Note: the PDK is modified. The flow below ran on IHP SG13G2 with a modified .lib file, in which the cells' delays, pin capacitances and power were randomly rescaled. The results are therefore not those of the original IHP SG13G2. The other PDK files (.lef, .gds, wire RC) are unchanged.

--- src/rtl/clock_disp_pkg.sv ---
// Shared types and constants for the MM:SS seven-segment display stage.
// Segment patterns are active-low, ordered {g,f,e,d,c,b,a}.
package clock_disp_pkg;

  typedef enum logic [1:0] {
    IDLE     = 2'd0,
    CONV_MIN = 2'd1,
    CONV_SEC = 2'd2,
    COMMIT   = 2'd3
  } state_t;

  localparam logic [6:0] SEG_0     = 7'b1000000;
  localparam logic [6:0] SEG_1     = 7'b1111001;
  localparam logic [6:0] SEG_2     = 7'b0100100;
  localparam logic [6:0] SEG_3     = 7'b0110000;
  localparam logic [6:0] SEG_4     = 7'b0011001;
  localparam logic [6:0] SEG_5     = 7'b0010010;
  localparam logic [6:0] SEG_6     = 7'b0000010;
  localparam logic [6:0] SEG_7     = 7'b1111000;
  localparam logic [6:0] SEG_8     = 7'b0000000;
  localparam logic [6:0] SEG_9     = 7'b0010000;
  localparam logic [6:0] SEG_DASH  = 7'b0111111;
  localparam logic [6:0] SEG_BLANK = 7'b1111111;

  // Digit code used for a field whose captured value was out of range.
  localparam logic [3:0] DIGIT_DASH = 4'hF;

endpackage

--- src/rtl/seg7_decode.sv ---
// Combinational digit-code to active-low seven-segment map.
// Codes 0-9 show the digit, 4'hF shows a dash, anything else is blank.
module seg7_decode
  import clock_disp_pkg::*;
(
  input  logic [3:0] digit,
  output logic [6:0] seg
);

  always_comb begin
    seg = SEG_BLANK;
    case (digit)
      4'd0:       seg = SEG_0;
      4'd1:       seg = SEG_1;
      4'd2:       seg = SEG_2;
      4'd3:       seg = SEG_3;
      4'd4:       seg = SEG_4;
      4'd5:       seg = SEG_5;
      4'd6:       seg = SEG_6;
      4'd7:       seg = SEG_7;
      4'd8:       seg = SEG_8;
      4'd9:       seg = SEG_9;
      DIGIT_DASH: seg = SEG_DASH;
      default:    seg = SEG_BLANK;
    endcase
  end

endmodule

--- src/rtl/clock_display_mux.sv ---
// MM:SS display stage: captures binary minutes/seconds, converts them to BCD by
// repeated subtract-10, and scans a 4-digit common-anode display. Optional
// colon blink on the digit-2 decimal point is enabled by defining DP_BLINK_EN.
module clock_display_mux
  import clock_disp_pkg::*;
#(
  parameter  int REFRESH_DIV = 50000,
  localparam int CNT_W       = $clog2(REFRESH_DIV)
) (
  input  logic       clk,
  input  logic       rst_n,
  input  logic       load,
  input  logic [5:0] minutes,
  input  logic [5:0] seconds,
  input  logic       sec_tick,
  output logic       busy,
  output logic       done,
  output logic [3:0] an,
  output logic [6:0] seg,
  output logic       dp_n
);

  function automatic logic out_of_range(input logic [5:0] v);
    return v > 6'd59;
  endfunction

  // Clamping bounds an out-of-range field to the 59 cycle count (6 steps).
  function automatic logic [5:0] clamp59(input logic [5:0] v);
    return out_of_range(v) ? 6'd59 : v;
  endfunction

  state_t state, state_nxt;

  logic [5:0] min_sh, sec_sh;
  logic [5:0] work, work_nxt;
  logic [3:0] tens, tens_nxt;
  logic [3:0] m_tens, m_ones, s_tens, s_ones;
  logic [3:0] m_tens_nxt, m_ones_nxt, s_tens_nxt, s_ones_nxt;
  logic       capture;

  // disp[3]=minutes tens, [2]=minutes ones, [1]=seconds tens, [0]=seconds ones
  logic [3:0][3:0] disp, disp_nxt;

  logic [CNT_W-1:0] cnt, cnt_nxt;
  logic [1:0]       idx, idx_nxt;
  logic             wrap;
  logic [3:0]       digit_sel;
  logic [6:0]       seg_dec;

  assign capture = (state == IDLE) && load;
  assign busy    = (state == CONV_MIN) || (state == CONV_SEC);
  assign done    = (state == COMMIT);

  always_comb begin
    state_nxt  = state;
    work_nxt   = work;
    tens_nxt   = tens;
    m_tens_nxt = m_tens;
    m_ones_nxt = m_ones;
    s_tens_nxt = s_tens;
    s_ones_nxt = s_ones;
    disp_nxt   = disp;
    case (state)
      IDLE: begin
        if (load) begin
          work_nxt  = clamp59(minutes);
          tens_nxt  = 4'd0;
          state_nxt = CONV_MIN;
        end
      end
      CONV_MIN: begin
        if (work >= 6'd10) begin
          work_nxt = work - 6'd10;
          tens_nxt = tens + 4'd1;
        end else begin
          m_tens_nxt = out_of_range(min_sh) ? DIGIT_DASH : tens;
          m_ones_nxt = out_of_range(min_sh) ? DIGIT_DASH : work[3:0];
          work_nxt   = clamp59(sec_sh);
          tens_nxt   = 4'd0;
          state_nxt  = CONV_SEC;
        end
      end
      CONV_SEC: begin
        if (work >= 6'd10) begin
          work_nxt = work - 6'd10;
          tens_nxt = tens + 4'd1;
        end else begin
          s_tens_nxt = out_of_range(sec_sh) ? DIGIT_DASH : tens;
          s_ones_nxt = out_of_range(sec_sh) ? DIGIT_DASH : work[3:0];
          state_nxt  = COMMIT;
        end
      end
      COMMIT: begin
        disp_nxt  = {m_tens, m_ones, s_tens, s_ones};
        state_nxt = IDLE;
      end
      default: state_nxt = IDLE;
    endcase
  end

  always_ff @(posedge clk or negedge rst_n) begin
    if (!rst_n) begin
      state <= IDLE;
      disp  <= '0;
    end else begin
      state <= state_nxt;
      disp  <= disp_nxt;
    end
  end

  // Conversion datapath: only read after being written in the same conversion.
  always_ff @(posedge clk) begin
    if (capture) begin
      min_sh <= minutes;
      sec_sh <= seconds;
    end
    work   <= work_nxt;
    tens   <= tens_nxt;
    m_tens <= m_tens_nxt;
    m_ones <= m_ones_nxt;
    s_tens <= s_tens_nxt;
    s_ones <= s_ones_nxt;
  end

  always_comb begin
    wrap    = (cnt == CNT_W'(REFRESH_DIV - 1));
    cnt_nxt = wrap ? '0 : cnt + CNT_W'(1);
    idx_nxt = wrap ? idx + 2'd1 : idx;
  end

  // Decode from next-cycle digits so a commit reaches seg on the same edge.
  assign digit_sel = disp_nxt[idx_nxt];

  seg7_decode u_dec (
    .digit (digit_sel),
    .seg   (seg_dec)
  );

  always_ff @(posedge clk or negedge rst_n) begin
    if (!rst_n) begin
      cnt <= '0;
      idx <= 2'd0;
      an  <= 4'b1110;
      seg <= SEG_0;
    end else begin
      cnt <= cnt_nxt;
      idx <= idx_nxt;
      an  <= ~(4'b0001 << idx_nxt);
      seg <= seg_dec;
    end
  end

`ifdef DP_BLINK_EN
  logic colon, colon_nxt;

  assign colon_nxt = colon ^ sec_tick;

  always_ff @(posedge clk or negedge rst_n) begin
    if (!rst_n) begin
      colon <= 1'b0;
      dp_n  <= 1'b1;
    end else begin
      colon <= colon_nxt;
      dp_n  <= !((idx_nxt == 2'd2) && colon_nxt);
    end
  end
`else
  logic unused_sec_tick;

  assign unused_sec_tick = sec_tick;
  assign dp_n            = 1'b1;
`endif

endmodule

--- config.mk ---
export PLATFORM = ihp-sg13g2
export DESIGN_NAME = clock_display_mux
export DESIGN_NICKNAME = d
export VERILOG_FILES = /design/src/rtl/clock_disp_pkg.sv /design/src/rtl/seg7_decode.sv /design/src/rtl/clock_display_mux.sv
export SDC_FILE = /design/constraint.sdc
export NUM_CORES = 1
export LEC_CHECK = 0
export BUFFER_PORTS_ARGS = -buffer_cell sg13g2_buf_2
export CAP_MARGIN = 20
export CORE_MARGIN = 25
export CORE_UTILIZATION = 59
export DETAILED_ROUTE_END_ITERATION = 8
export LIB_FILES = /design/modified/sg13g2_stdcell_typ_1p20V_25C.lib
export PLACE_DENSITY = 0.85
export SYNTH_ARGS = -nofsm -noshare
export SYNTH_HDL_FRONTEND = slang
export SYNTH_SLANG_ARGS = --single-unit
--- constraint.sdc ---
create_clock -name clk -period 1.6 [get_ports clk]
set_clock_uncertainty 0.15 [all_clocks]
set_input_delay 0.08 -clock clk [delete_from_list [all_inputs] [get_ports clk]]
set_output_delay 0.08 -clock clk [all_outputs]
set_load 0.005 [all_outputs]
--- ihp-sg13g2_excerpts/config.mk ---
# Excerpt of ihp-sg13g2/config.mk
# A value set with ?= is a default, which the design's own settings replace.
export DONT_USE_CELLS += \
sg13g2_lgcp_1 \
sg13g2_sighold \
sg13g2_slgcp_1 \
sg13g2_dfrbp_2
export MIN_ROUTING_LAYER    ?= Metal2
export MAX_ROUTING_LAYER    ?= Metal5
--- ihp-sg13g2_excerpts/tech.lef ---
# Excerpt of ihp-sg13g2/lef/sg13g2_tech.lef
LAYER Metal2
  TYPE ROUTING ;
  DIRECTION VERTICAL ;
  PITCH 0.48 ;
  WIDTH 0.20 ;
END Metal2
LAYER Metal3
  TYPE ROUTING ;
  DIRECTION HORIZONTAL ;
  PITCH 0.42 ;
  WIDTH 0.20 ;
END Metal3
LAYER Metal4
  TYPE ROUTING ;
  DIRECTION VERTICAL ;
  PITCH 0.48 ;
  WIDTH 0.20 ;
END Metal4
LAYER Metal5
  TYPE ROUTING ;
  DIRECTION HORIZONTAL ;
  PITCH 0.42 ;
  WIDTH 0.20 ;
END Metal5
# Excerpt of ihp-sg13g2/lef/sg13g2_stdcell.lef
SITE CoreSite
  CLASS CORE ;
  SIZE 0.48 BY 3.78 ;
END CoreSite
--- ihp-sg13g2_excerpts/setRC.tcl ---
# Excerpt of ihp-sg13g2/setRC.tcl
# kohm/um and pF/um, for estimates until the routed wires are extracted.
set_layer_rc -layer Metal2 -resistance 2.53519E-03 -capacitance 1.69121E-04
set_layer_rc -layer Metal3 -resistance 1.54329E-03 -capacitance 1.82832E-04
set_layer_rc -layer Metal4 -resistance 6.31424E-04 -capacitance 1.66454E-04
set_layer_rc -layer Metal5 -resistance 6.84051E-04 -capacitance 8.57431E-05
set_wire_rc -signal -resistance 2.07259E-03 -capacitance 1.73072E-04
set_wire_rc -clock -resistance 2.48603E-03 -capacitance 1.44812E-04
--- ihp-sg13g2_excerpts/modified/cells.lib ---
/* modified .lib (not the original values) */
/* An excerpt, not the whole library; the values are the modified ones that the flow read. It holds,
   for a selection of cell families, the type with the most total area after synthesis (run 1). It
   also covers part of the worst setup path after layout (run 1). Delay tables are given for some
   arcs of that path, cut to the rows and columns near its slews and loads. The other tables are
   samples, cut to their first index points. Other cells, attributes and tables are omitted. */
/* /design/modified/sg13g2_stdcell_typ_1p20V_25C.lib (modified) */
library (sg13g2_stdcell_typ_1p20V_25C) {
  delay_model : table_lookup;
  capacitive_load_unit (1,pf);
  leakage_power_unit : "1pW";
  time_unit : "1ns";
  voltage_unit : "1V";
  input_threshold_pct_fall : 50;
  input_threshold_pct_rise : 50;
  nom_voltage : 1.2;
  output_threshold_pct_fall : 50;
  output_threshold_pct_rise : 50;
  slew_lower_threshold_pct_fall : 20;
  slew_lower_threshold_pct_rise : 20;
  slew_upper_threshold_pct_fall : 80;
  slew_upper_threshold_pct_rise : 80;
  power_lut_template (POWER_7x7ds1) {
    variable_1 : input_transition_time;
    variable_2 : total_output_net_capacitance;
  }
  lu_table_template (TIMING_DELAY_7x7ds1) {
    variable_1 : input_net_transition;
    variable_2 : total_output_net_capacitance;
  }
  power_lut_template (passive_POWER_7x1ds1) {
    variable_1 : input_transition_time;
  }
  cell (sg13g2_a21oi_1) {
    area : 9.072;
    cell_leakage_power : 69.831;
    pin (Y) {
      direction : "output";
      function : "!((A1*A2)+B1)";
      timing () {
        related_pin : "A1";
        timing_sense : negative_unate;
        timing_type : combinational;
        cell_rise (TIMING_DELAY_7x7ds1) {
          index_1 ("0.0186, 0.0966, 0.174");
          index_2 ("0.001, 0.0234, 0.039");
          values ( \
            "0.0511321, 0.194786, 0.292922", \
            "0.0791861, 0.230167, 0.328765", \
            "0.0945429, 0.259913, 0.359765" \
          );
        }
      }
    }
    pin (A1) {
      direction : "input";
      capacitance : 0.00370712;
    }
    pin (A2) {
      direction : "input";
      capacitance : 0.00375087;
    }
    pin (B1) {
      direction : "input";
      capacitance : 0.0035403;
    }
  }
  cell (sg13g2_and4_1) {
    area : 14.5152;
    cell_leakage_power : 103.298;
    pin (X) {
      direction : "output";
      function : "(A*B*C*D)";
    }
    pin (A) {
      direction : "input";
      capacitance : 0.00293851;
    }
    pin (B) {
      direction : "input";
      capacitance : 0.00309478;
    }
    pin (C) {
      direction : "input";
      capacitance : 0.00308908;
    }
    pin (D) {
      direction : "input";
      capacitance : 0.00309895;
    }
  }
  cell (sg13g2_and4_2) {
    area : 16.3296;
    pin (X) {
      direction : "output";
      function : "(A*B*C*D)";
      timing () {
        related_pin : "C";
        timing_sense : positive_unate;
        timing_type : combinational;
        cell_rise (TIMING_DELAY_7x7ds1) {
          index_1 ("0.0186, 0.0966, 0.174, 0.3294");
          index_2 ("0.001, 0.0468, 0.078");
          values ( \
            "0.128, 0.204992, 0.242204", \
            "0.15062, 0.22818, 0.265575", \
            "0.168894, 0.247351, 0.284531", \
            "0.198688, 0.279652, 0.317278" \
          );
        }
      }
    }
    pin (A) {
      direction : "input";
      capacitance : 0.00294335;
    }
    pin (B) {
      direction : "input";
      capacitance : 0.0030908;
    }
    pin (C) {
      direction : "input";
      capacitance : 0.00308808;
    }
    pin (D) {
      direction : "input";
      capacitance : 0.0030964;
    }
  }
  cell (sg13g2_buf_1) {
    area : 7.2576;
    cell_leakage_power : 67.2934;
    pin (X) {
      direction : "output";
      function : "A";
      timing () {
        related_pin : "A";
        timing_sense : positive_unate;
        timing_type : combinational;
        cell_fall (TIMING_DELAY_7x7ds1) {
          index_1 ("0.0186, 0.0966, 0.174, 0.3294");
          index_2 ("0.001, 0.0234, 0.039");
          values ( \
            "0.0358348, 0.0733659, 0.0970863", \
            "0.0581273, 0.0966525, 0.120418", \
            "0.0716863, 0.111156, 0.134995", \
            "0.090253, 0.132321, 0.156095" \
          );
        }
      }
    }
    pin (A) {
      direction : "input";
      capacitance : 0.00235393;
    }
  }
  cell (sg13g2_dfrbpq_1) {
    area : 48.9888;
    cell_leakage_power : 428.833;
    pin (Q) {
      direction : "output";
      function : "IQ";
      timing () {
        related_pin : "CLK";
        timing_sense : non_unate;
        timing_type : rising_edge;
        cell_fall (TIMING_DELAY_7x7ds1) {
          index_1 ("0.0186, 0.0966");
          index_2 ("0.001, 0.0234, 0.039");
          values ( \
            "0.129599, 0.175659, 0.204734", \
            "0.161191, 0.207357, 0.236547" \
          );
        }
      }
    }
    pin (CLK) {
      direction : "input";
      capacitance : 0.0034621;
      internal_power () {
        rise_power (passive_POWER_7x1ds1) {
          index_1 ("0.0186, 0.0966");
          values ( \
            "0.0142504, 0.013752" \
          );
        }
      }
    }
    pin (D) {
      direction : "input";
      capacitance : 0.00177452;
    }
    pin (RESET_B) {
      direction : "input";
      capacitance : 0.00635832;
    }
    ff (IQ,IQN) {
      clear : "RESET_B'";
      clocked_on : "CLK";
      next_state : "D";
    }
  }
  cell (sg13g2_inv_1) {
    area : 5.4432;
    cell_leakage_power : 28.3514;
    pin (Y) {
      direction : "output";
      function : "!(A)";
      timing () {
        related_pin : "A";
        timing_sense : negative_unate;
        timing_type : combinational;
        cell_rise (TIMING_DELAY_7x7ds1) {
          index_1 ("0.0186, 0.0966, 0.174");
          index_2 ("0.001, 0.0234, 0.039");
          values ( \
            "0.0240607, 0.0993294, 0.14992", \
            "0.0466051, 0.149033, 0.20164", \
            "0.0578674, 0.188405, 0.247147" \
          );
        }
      }
    }
    pin (A) {
      direction : "input";
      capacitance : 0.00324022;
    }
  }
  cell (sg13g2_mux2_1) {
    area : 18.144;
    cell_leakage_power : 165.047;
    pin (X) {
      direction : "output";
      function : "(!S*A0)+(S*A1)";
      timing () {
        related_pin : "A0";
        timing_sense : positive_unate;
        timing_type : combinational;
        cell_rise (TIMING_DELAY_7x7ds1) {
          index_1 ("0.0186, 0.0966");
          index_2 ("0.001, 0.0234");
          values ( \
            "0.0505456, 0.0957274", \
            "0.0732667, 0.118661" \
          );
        }
      }
      internal_power () {
        related_pin : "S";
        rise_power (POWER_7x7ds1) {
          index_1 ("0.0186, 0.0966, 0.174");
          index_2 ("0.001, 0.0234, 0.039");
          values ( \
            "0.00780602, 0.00813334, 0.00815699", \
            "0.00772747, 0.00803819, 0.00808841", \
            "0.00770064, 0.00795047, 0.00800344" \
          );
        }
      }
    }
    pin (A0) {
      direction : "input";
      capacitance : 0.0035591;
    }
    pin (A1) {
      direction : "input";
      capacitance : 0.0036923;
    }
    pin (S) {
      direction : "input";
      capacitance : 0.0064644;
    }
  }
  cell (sg13g2_nand2_1) {
    area : 7.2576;
    cell_leakage_power : 34.1232;
    pin (Y) {
      direction : "output";
      function : "!(A*B)";
    }
    pin (A) {
      direction : "input";
      capacitance : 0.0024819;
    }
    pin (B) {
      direction : "input";
      capacitance : 0.00256118;
    }
  }
  cell (sg13g2_nand4_1) {
    area : 10.8864;
    pin (Y) {
      direction : "output";
      function : "!(A*B*C*D)";
      timing () {
        related_pin : "B";
        timing_sense : negative_unate;
        timing_type : combinational;
        cell_fall (TIMING_DELAY_7x7ds1) {
          index_1 ("0.0186, 0.0966");
          index_2 ("0.001, 0.0234");
          values ( \
            "0.0512807, 0.179423", \
            "0.0699152, 0.202482" \
          );
        }
      }
    }
    pin (A) {
      direction : "input";
      capacitance : 0.00246909;
    }
    pin (B) {
      direction : "input";
      capacitance : 0.00258889;
    }
    pin (C) {
      direction : "input";
      capacitance : 0.002605;
    }
    pin (D) {
      direction : "input";
      capacitance : 0.00257943;
    }
  }
  cell (sg13g2_nor3_1) {
    area : 9.072;
    cell_leakage_power : 55.1488;
    pin (Y) {
      direction : "output";
      function : "!(A+B+C)";
    }
    pin (A) {
      direction : "input";
      capacitance : 0.00349274;
    }
    pin (B) {
      direction : "input";
      capacitance : 0.00350582;
    }
    pin (C) {
      direction : "input";
      capacitance : 0.00336256;
    }
  }
  cell (sg13g2_nor4_2) {
    area : 21.7728;
    pin (Y) {
      direction : "output";
      function : "!(A+B+C+D)";
      timing () {
        related_pin : "A";
        timing_sense : negative_unate;
        timing_type : combinational;
        cell_rise (TIMING_DELAY_7x7ds1) {
          index_1 ("0.0186, 0.0966");
          index_2 ("0.001, 0.0468");
          values ( \
            "0.0811789, 0.281863", \
            "0.0997618, 0.300848" \
          );
        }
      }
    }
    pin (A) {
      direction : "input";
      capacitance : 0.0066803;
    }
    pin (B) {
      direction : "input";
      capacitance : 0.00663191;
    }
    pin (C) {
      direction : "input";
      capacitance : 0.00657959;
    }
    pin (D) {
      direction : "input";
      capacitance : 0.00641941;
    }
  }
  cell (sg13g2_o21ai_1) {
    area : 9.072;
    cell_leakage_power : 105.111;
    pin (Y) {
      direction : "output";
      function : "!((A1+A2)*B1)";
      timing () {
        related_pin : "A1";
        timing_sense : negative_unate;
        timing_type : combinational;
        cell_rise (TIMING_DELAY_7x7ds1) {
          index_1 ("0.0186, 0.0966");
          index_2 ("0.001, 0.0234, 0.039");
          values ( \
            "0.0802098, 0.268352, 0.397181", \
            "0.114418, 0.307238, 0.436406" \
          );
        }
      }
      internal_power () {
        related_pin : "B1";
        rise_power (POWER_7x7ds1) {
          index_1 ("0.0186, 0.0966, 0.174");
          index_2 ("0.001, 0.0234");
          values ( \
            "0.00115651, 0.00150723", \
            "0.00105178, 0.00134604", \
            "0.00115304, 0.00124726" \
          );
        }
      }
    }
    pin (A1) {
      direction : "input";
      capacitance : 0.00418072;
    }
    pin (A2) {
      direction : "input";
      capacitance : 0.00414234;
    }
    pin (B1) {
      direction : "input";
      capacitance : 0.00397994;
    }
  }
  cell (sg13g2_or3_2) {
    area : 14.5152;
    cell_leakage_power : 85.1925;
    pin (X) {
      direction : "output";
      function : "(A+B+C)";
      timing () {
        related_pin : "A";
        timing_sense : positive_unate;
        timing_type : combinational;
        cell_fall (TIMING_DELAY_7x7ds1) {
          index_1 ("0.0186, 0.0966");
          index_2 ("0.001, 0.0468");
          values ( \
            "0.160424, 0.247512", \
            "0.186608, 0.274263" \
          );
        }
      }
    }
    pin (A) {
      direction : "input";
      capacitance : 0.00248226;
    }
    pin (B) {
      direction : "input";
      capacitance : 0.00242068;
    }
    pin (C) {
      direction : "input";
      capacitance : 0.00230084;
    }
  }
  cell (sg13g2_tiehi) {
    area : 7.2576;
    cell_leakage_power : 28.4524;
    pin (L_HI) {
      direction : "output";
      function : "1";
    }
  }
  cell (sg13g2_xnor2_1) {
    area : 14.5152;
    cell_leakage_power : 95.4358;
    pin (Y) {
      direction : "output";
      function : "!(A^B)";
      timing () {
        related_pin : "A";
        timing_sense : non_unate;
        timing_type : combinational;
        cell_rise (TIMING_DELAY_7x7ds1) {
          index_1 ("0.0186, 0.0966");
          index_2 ("0.001, 0.0234, 0.039");
          values ( \
            "0.0538521, 0.184551, 0.273584", \
            "0.0811184, 0.216397, 0.30579" \
          );
        }
      }
    }
    pin (A) {
      direction : "input";
      capacitance : 0.00742076;
    }
    pin (B) {
      direction : "input";
      capacitance : 0.00671657;
    }
  }
}
Results with the modified .lib:
# Word-level counts from Yosys, hierarchy flattened
# Memories as Yosys holds them, arrays and structs flattened. A register that Yosys moved wholly into a read port is not among the register bits.
# Index checks and enable logic that the tools add are counted.
# op_classes
mux,19
n_eq_ne,8
n_reduce_logical,9
addsub,4
bitwise_logic,2
n_shift,1
n_lt_le_gt_ge,5
# ops
op,n
$mux W16,2
$mux W6,5
$gt A6 B6 Y1 const B,3
$pmux W6 S3,1
$add A16 B1 Y16 const B,1
$eq A16 B16 Y1 const B,1
$mux W4,4
$pmux W4 S3,1
$bmux W4 S2,1
$mux W2,4
$pmux W2 S4,1
$ge A6 B4 Y1 const B,1
$ne A2 B2 Y1 const B,3
$reduce_and A3 Y1,2
$sub A6 B4 Y6 const B,1
$add A4 B1 Y4 const B,1
$eq A2 B2 Y1 const B,2
$not A4 Y4,1
$reduce_and A2 Y1,2
$shl A1 B2 Y4 const A,1
$lt A2 B3 Y1 const B,1
$reduce_bool A3 Y1,1
$add A2 B1 Y2 const B,1
$eq A2 B1 Y1 const B,1
6 further kinds,6
# totals
out_inout_bits,14
n_memories,1
inputBits,16
mem_bits_ro,112
word_cells,65
ff_bits,78
# mem_list
memory,words,word_bits,rd,rd_ports_with_merged_regs,wr,line_no,source
(no name shown),16,7,1,1,0,seg7_decode.sv:12,case (digit)

# Logic depth before layout (Yosys ltp)
# Gate-level depths: netlist (run 1).
# depth
ltp_word,4
mapped_depth,10
mapped_depth_nobuf,7

# Cells and area by module
# A second synthesis (run 1) with hierarchy kept.
# unflattened
cells_unflattened,419
area_unflattened_um2,7558.7
# by_module_without_submodules
module,cells_per_inst,seq_area_each_um2,instances,area_per_inst_um2
clock_display_mux,393,4066.1,1,7243.0
seg7_decode,26,0.0,1,315.7

# Worst setup path after synthesis (run 1)
# Ideal clock, no wire load.
# synth_timing
path_type,register -> register
from,reg cnt[0]
to,reg seg[6]
stages_incl_launch_ff,9
setup_slack_ns,0.159
t_arrival_ns,1.171
path_buffers,1
required_time_ns,1.331
setup_ns,0.119
period_less_slack_ns,1.441
path_cell_list,dfrbpq_1 > and4_2 > and4_2 > nand2_2 > buf_8 > a21o_1 > nor4_2 > nand3_1 > a221oi_1
# synth_via
elab_chain_cells,4
# synth_lines
element,line_no,source
"start, declared",clock_display_mux.sv:44,"logic [CNT_W-1:0] cnt, cnt_nxt;"
"start signal, assigned",clock_display_mux.sv:146,cnt <= cnt_nxt;
$eq A16 B16 Y1,clock_display_mux.sv:126,wrap = (cnt == CNT_W'(REFRESH_DIV - 1));
$mux W2,clock_display_mux.sv:128,idx_nxt = wrap ? idx + 2'd1 : idx;
$bmux W4 S2,clock_display_mux.sv:132,assign digit_sel = disp_nxt[idx_nxt];
$mux W4 (implied by the code),clock_display_mux.sv:132,
"end, declared",clock_display_mux.sv:19,"output logic [6:0] seg,"
# Every way passes these cells. The select of a mux whose other input is x is not followed.
# A chain may end at the register's enable or synchronous reset.

# Worst setup path after layout (run 1)
# layout_timing
from,reg cnt[10]
to,reg seg[3]
# Same word-level chain as after synthesis.

# Cells and area after synthesis (run 1), for the excerpt's cell types
# synth_cells_by_type
cell_type,n,total_area_um2
dfrbpq_1,83,4066.1
mux2_1,18,326.6
o21ai_1,36,326.6
a21oi_1,33,299.4
nor3_1,25,226.8
nand2_1,25,181.4
inv_1,30,163.3
xnor2_1,9,130.6
nand4_1,11,119.8
and4_1,7,101.6
buf_1,13,94.3
or3_2,4,58.1
and4_2,3,49.0
nor4_2,1,21.8
tiehi,1,7.3
other types (23),104,1177.5
total,403,7350.1

# Cell delays on the worst setup path of the routed design (run 1)
# Extracted parasitics: loads include the wires, and delays are computed at the effective capacitance, not at the whole load.
# layout_launch
path_type,register -> register
launch_clock_arrival_ns,0.2197
# layout_arcs
cell_type,pins,edge_in_out,input_wire_delay_ns,input_transition_ns,fanout,load_cap_pF,arc_delay_ns
dfrbpq_1,CLK to Q,rise to fall,0.0000,0.0230,5,0.0326,0.1942
nor4_2,A to Y,fall to rise,0.0008,0.0885,2,0.0124,0.1480
and4_2,C to X,rise to rise,0.0002,0.1186,4,0.0226,0.1923
nand2_2,A to Y,rise to fall,0.0004,0.0618,8,0.0414,0.0988
buf_1,A to X,fall to fall,0.0009,0.0986,3,0.0135,0.0799
or3_2,A to X,fall to fall,0.0001,0.0351,2,0.0083,0.1798
and4_1,B to X,fall to fall,0.0001,0.0470,5,0.0207,0.1040
o21ai_1,A1 to Y,fall to rise,0.0003,0.0594,1,0.0054,0.1354
buf_2,A to X,rise to rise,0.0000,0.1074,3,0.0137,0.0793
nand4_1,B to Y,rise to fall,0.0001,0.0282,1,0.0060,0.0821
# layout_path_end
t_arrival_ns,1.5166
required_time_ns,1.5592
setup_slack_ns,0.0426

Results with the modified .lib:
==> impl_metrics.py, run 1 <==
metrics = {
    "outcome": {
        "outcome": "complete, but fails checks",
        "failed_checks": "fanout limit",
    },
    "worst_setup_path": {
        "critPathBufInv": 2,
        "rr_startpoint": "cnt[10]",
        "start_kind": "register",
        "path_cells": "nor4_2 > and4_2 > nand2_2 > buf_1 > or3_2 > and4_1 > o21ai_1 > buf_2 > nand4_1",
        "crit_fanout": 8,
        "rr_endpoint": "seg[3]",
        "slowest_stage": "dfrbpq_1",
        "critPathTopFamily": "simple AND/OR/NAND/NOR gates",
        "cp_data_arrival_time_ps": 1520,
        "reg2reg_slack_ps": 40,
        "cp-end-kind": "register",
        "rr_worst_depth": 9,
        "worstSetupPathType": "register to register",
        "worstPathRequired_ps": 1560,
        "critPathMaxStageDelay_ps": 190,
    },
    "place": {
        "dp_cells": 484,
        "place_hpwl_mm": 8.822,
        "place_congestion": 0.4957,
        "io_buffers": 27,
    },
    "hold_path": {
        "holdCritStartpoint": "minutes[0]",
        "hold_path_class": "input pin to register",
        "hold_end": "work[0]",
        "holdPathStages": 4,
    },
    "power": {
        "pwr_density_cell_nw_per_um2": 996.3,
        "ir_worst_vdd_mv": 6.692,
        "finalPower_uw": 8780,
        "leakagePower_uw": 0.1569,
    },
    "finish": {
        "fin_util": 0.7250,
        "stdcell_count": 534,
        "seqCellArea_sq_um": 4068,
        "syn_to_final_growth_pct": 19.90,
        "insertedDiodeCount": 0,
        "fillerInstances": 506,
        "multi_input_area_sq_um": 2876,
        "layout-drive-gt1-share": 0.1498,
        "fin_nets": 539,
    },
    "clock_network": {
        "tritoncts": "done",
        "clock_path_buffers": 2,
        "cts-root-buf": "buf_4",
        "cts.clk_slew.worst_paths_ps": 20,
        "cts.htree.levels": 4,
        "numCtsBuffers": 17,
        "cts.sinks": 83,
        "clock_latency_ps": 220,
    },
    "synthesis": {
        "synth_seq_cells": 83,
        "synth_top_cell_area_share": 0.5532,
        "netlist_instances": 403,
        "ys_top_cells_by_area": "dfrbpq_1, mux2_1, o21ai_1",
        "synth_sequential_area_ratio": 0.5532,
        "ys.warnings.count": 1,
        "synth.most_common_cell": "dfrbpq_1",
        "synth_area_leader_cell": "dfrbpq_1",
        "yosys-top-cells-count": "dfrbpq_1, o21ai_1, a21oi_1",
        "yosysUniqueCellTypes": 38,
        "syn_area_sq_um": 7350,
        "syn_avg_cell_area_sq_um": 18.24,
        "ys.flop_type": "dfrbpq_1",
    },
    "sta": {
        "tightest_slew_ps": 243.5,
        "fmax_mhz": 642.1,
        "tns_ps": 0,
        "post-route-period-util": 0.9734,
        "setup_viol_count_final": 0,
        "relSlewSlack": 0.9029,
        "maxSlewViolCount": 0,
        "hold_viol": 0,
        "period_needed_ps": 1557,
        "drv_fanout": 1,
    },
    "route": {
        "drt_pre_antenna_iters": 5,
        "drc": 0,
        "dr_wl_metal4_microns": 750,
        "drt_iter0_drc": 327,
        "finalWirelength_mm": 12.20,
        "ant_nets": 0,
        "metal3_length_mm": 4.577,
        "wl_per_cell_microns": 22.84,
        "vias": 3293,
        "wl_metal2_mm": 6.869,
        "viasPerCell": 6.167,
    },
    "global_route": {
        "grt_max_degree": 17,
        "grt_pass1_wl_mm": 20.04,
        "grt_pass1_vias": 3229,
        "gr-total-overflow": 0,
        "track_usage": 0.06602,
        "antenna_found_initial": 0,
    },
    "flow_run": {
        "maxCapViolCount": 0,
    },
    "floorplan": {
        "row_count": 29,
        "start_util": 0.6047,
        "die_h_microns": 161.6,
        "die_w_microns": 161.6,
        "fp.coreArea_sq_um": 12150,
        "pin_count": 30,
        "die_area_sq_um": 26120,
        "tap_cells": 0,
    },
}
==> cell type report <==
| type | instances | share of cell area |
|---|---|---|
| multi-input combinational | 265 | 0.3263 |
| inverter | 30 | 0.01853 |
| timing repair buffer | 89 | 0.09718 |
| tie | 37 | 0.03047 |
| sequential | 83 | 0.4616 |
| clock buffer | 30 | 0.06588 |
==> flip-flops by register name, indices dropped and copies added, names as in the netlist, 4 cells and up <==
| signal | count |
|---|---|
| an | 4 |
| seg | 7 |
| disp | 16 |
| s_ones | 4 |
| m_tens | 4 |
| tens | 4 |
| s_tens | 4 |
| cnt | 16 |
| sec_sh | 6 |
| m_ones | 4 |
| min_sh | 4 |
| work | 6 |
==> metrics by stage <==
step | area, sq um | hold slack, ps | setup WS [ps]
final | 8813 | 57.13 | 42.62
after global routing | 8813 | 53.03 | -11.94
after CTS | 8749 | 13.24 | 43.85
after detailed placement | 7923 | 66.12 | 53.32
after global placement | 7923 | 64.16 | 130.3
after floorplan | 7611 | 11.49 | 159.4
==> metal layers <==
layer,GRT usage,share of wire,vias to the layer above
Metal1,-,-,1693
Metal2,0.1877,0.56,1453
Metal3,0.08815,0.38,147
Metal4,0,0.061,0
Metal5,0,0,-
==> cell usage in the layout, fill, tap and decap left out, types with 14 or more instances in the layout <==
cell           count
dlygate4sd3_1     15
mux2_1            18
a21oi_1           32
buf_8             17
buf_2             32
o21ai_1           36
inv_1             30
nor3_1            25
tiehi             37
buf_1             41
buf_4             14
nand2_1           25
nor2_1            29
dfrbpq_1          82
==> report_power, final <==
part	internal, uW	switching, uW	total [uW]
logic	823	1170	1990
registers	4960	252	5210
clock network	957	617	1570
==> logic make-up after synthesis <==
logic type	after synthesis	share of synthesized area
other cells	1	0.0009874
buf+inv	54	0.05702
mux	23	0.06542
xor+xnor	16	0.03160
simple gates	150	0.1943
flops	83	0.5532
compound gates	76	0.09750
==> timing repair <==
item / 4_1_cts / 5_1_grt
resized for setup: 0 / 5
endpoints found under the hold margin: 21 / 0
setup buffers: 0 / 5
endpoints found under the setup margin: 0 / 7
hold buffers: 15 / 0
==> how the worst max path moves through the flow <==
stage | start | endpoint | slack, ps | cells after the start
2_1_floorplan | cnt[0] | seg[6] | 160 | 8
3_3_place_gp | cnt[0] | seg[6] | 130 | 9
3_5_place_dp | cnt[0] | seg[2] | 50 | 9
4_1_cts | cnt[0] | seg[3] | 40 | 8
5_1_grt | cnt[10] | seg[3] | -10 | 9
6_report | cnt[10] | seg[3] | 40 | 9
==> worst register-to-register path: stages (launching register included) <==
cell      delay [ps]
dfrbpq_1         190
nor4_2           150
and4_2           190
nand2_2          100
buf_1             80
or3_2            180
and4_1           100
o21ai_1          140
buf_2             80
nand4_1           80
Power figures use the tool's default switching activity.
==> run 2: changes to the inputs <==
Settings changed: CORE_UTILIZATION 59 to 61, CTS_BUF_LIST set to sg13g2_buf_4 sg13g2_buf_8, PLACE_DENSITY 0.85 to 0.88.
Results with the modified .lib:
==> run 2 against run 1 <==
Compared with the run above:
- the run still ends with fanout limit unresolved
- non-clock buffer count decreased by 5
- cell area decreased by 0.25%
- fmax increased by 0.87%
- power about the same
- count of clock-buffer cells in the layout unchanged
- via count about the same
- register-to-register slack about the same
- critical path type unchanged
- largest cell class unchanged
==> impl_metrics.py, run 2 (synthesis gave the netlist of run 1 again) <==
metrics = {
    "outcome": {
        "outcome": "complete, but fails checks",
        "failed_checks": "fanout limit",
    },
    "finish": {
        "final_common_cell": "dfrbpq_1",
        "fillerInstances": 451,
        "mostFrequentLayoutCells": "dfrbpq_1, tiehi, o21ai_1, buf_1, buf_2",
        "fin_nets": 534,
        "insertedDiodeCount": 0,
        "syn_to_final_growth_pct": 19.60,
        "largestRegisters": "cnt: 16 flops, disp: 16 flops, seg: 7 flops",
        "final_cell_area_sq_um": 8791,
        "layout-drive-gt1-share": 0.1569,
    },
    "power": {
        "leakagePower_uw": 0.1392,
        "ir_worst_vdd_mv": 9.218,
        "pwr_density_cell_nw_per_um2": 999.4,
    },
    "floorplan": {
        "fp.coreArea_sq_um": 11530,
        "die_w_microns": 159.8,
        "die_h_microns": 159.8,
        "row_count": 28,
        "start_util": 0.6374,
        "die_area_sq_um": 25530,
        "tap_cells": 0,
        "pin_count": 30,
    },
    "hold_path": {
        "hold_path_class": "input pin to register",
    },
    "clock_network": {
        "cts.sinks": 83,
        "clock_latency_ps": 220,
        "tritoncts": "done",
        "numCtsBuffers": 17,
        "cts-root-buf": "buf_4",
        "cts.clk_slew.worst_paths_ps": 20,
        "cts.htree.levels": 4,
        "clock_path_buffers": 2,
    },
    "route": {
        "ant_nets": 0,
        "vias": 3291,
        "metal3_length_mm": 4.857,
        "wl_metal2_mm": 7.150,
        "dr_wl_metal4_microns": 600,
        "finalWirelength_mm": 12.61,
        "wl_per_cell_microns": 23.83,
        "drc": 0,
        "viasPerCell": 6.221,
        "drt_iter0_drc": 252,
        "drt_pre_antenna_iters": 5,
    },
    "sta": {
        "holdWs_ps": 28.77,
        "relSlewSlack": 0.9069,
        "fmax_mhz": 647.7,
        "post-route-period-util": 0.9650,
        "finalWorstSetupSlack_ps": 56.06,
        "period_needed_ps": 1544,
        "maxSlewViolCount": 0,
        "drv_fanout": 1,
        "hold_viol": 0,
        "setup_viol_count_final": 0,
        "tightest_slew_ps": 233.4,
        "tns_ps": 0,
    },
    "worst_setup_path": {
        "rr_endpoint": "seg[1]",
        "cp_data_arrival_time_ps": 1500,
        "cp-end-kind": "register",
        "worstPathRequired_ps": 1550,
        "reg2reg_slack_ps": 60,
        "endpoint": "seg[1]",
        "rr_worst_depth": 9,
        "worstSetupPathType": "register to register",
        "crit_path_start": "cnt[10]",
        "crit_fanout": 6,
        "start_kind": "register",
        "rr_startpoint": "cnt[10]",
    },
    "flow_run": {
        "maxCapViolCount": 0,
    },
    "global_route": {
        "gr-total-overflow": 0,
        "track_usage": 0.06800,
        "antenna_found_initial": 0,
        "grt_pass1_wl_mm": 20.40,
        "grt_max_degree": 17,
        "grt_pass1_vias": 3221,
    },
    "place": {
        "place_hpwl_mm": 8.809,
        "dp_slack_ps": 48.49,
        "place_area_sq_um": 7882,
        "place_congestion": 0.5061,
        "io_buffers": 27,
    },
}
[run 2: how the worst min path moves through the flow]
stage | startpoint | to | cells after the start
2_1_floorplan | rst_n | an[0] | 0
3_5_place_dp | seconds[1] | sec_sh[1] | 2
5_1_grt | minutes[0] | work[0] | 4
6_report | minutes[1] | work[1] | 5
4_1_cts | minutes[1] | work[1] | 5
3_3_place_gp | seconds[1] | sec_sh[1] | 2
[run 2: metrics by stage]
step                total power [uW]  cells  utilization
finish                          8786    529       0.7623
global route                    9179    529       0.7623
CTS                             8745    523       0.7550
detailed placement              7094    478       0.6834
global placement                6955    478       0.6834
floorplan                       6588    439            -
[run 2: timing repair]
item,CTS,global route
hold buffers,15,0
gates resized for setup,0,10
hold endpoints to repair,21,0
setup endpoints to repair,0,4
setup buffers,0,6
[run 2: routing by layer]
layer | global-route usage | part of all wire
Metal2 | 0.1891 | 0.57
Metal3 | 0.09344 | 0.39
Metal4 | 0.0005227 | 0.048
Metal5 | 0 | 0
[run 2: worst max-delay path, stage by stage (launching register included)]
cell	delay [ps]
dfrbpq_1	190
nor4_2	150
and4_2	190
nand2_2	80
buf_1	80
or3_2	180
and4_2	100
buf_2	70
xnor2_1	110
o21ai_1	120
[run 2: cell type report]
class | instances | area, sq um | area share
clock buffers | 30 | 580.6 | 0.06605
flip-flops and latches | 83 | 4068 | 0.4627
inverters | 30 | 163.3 | 0.01858
multi-input cells | 265 | 2881 | 0.3278
tie cells | 37 | 268.5 | 0.03055
repair buffers | 84 | 829.2 | 0.09432
[run 2: where the power goes]
part           switching, uW  internal [uW]
Sequential               271           4960
Combinational           1170            823
Clock                    603            956
Total                   2040           6740
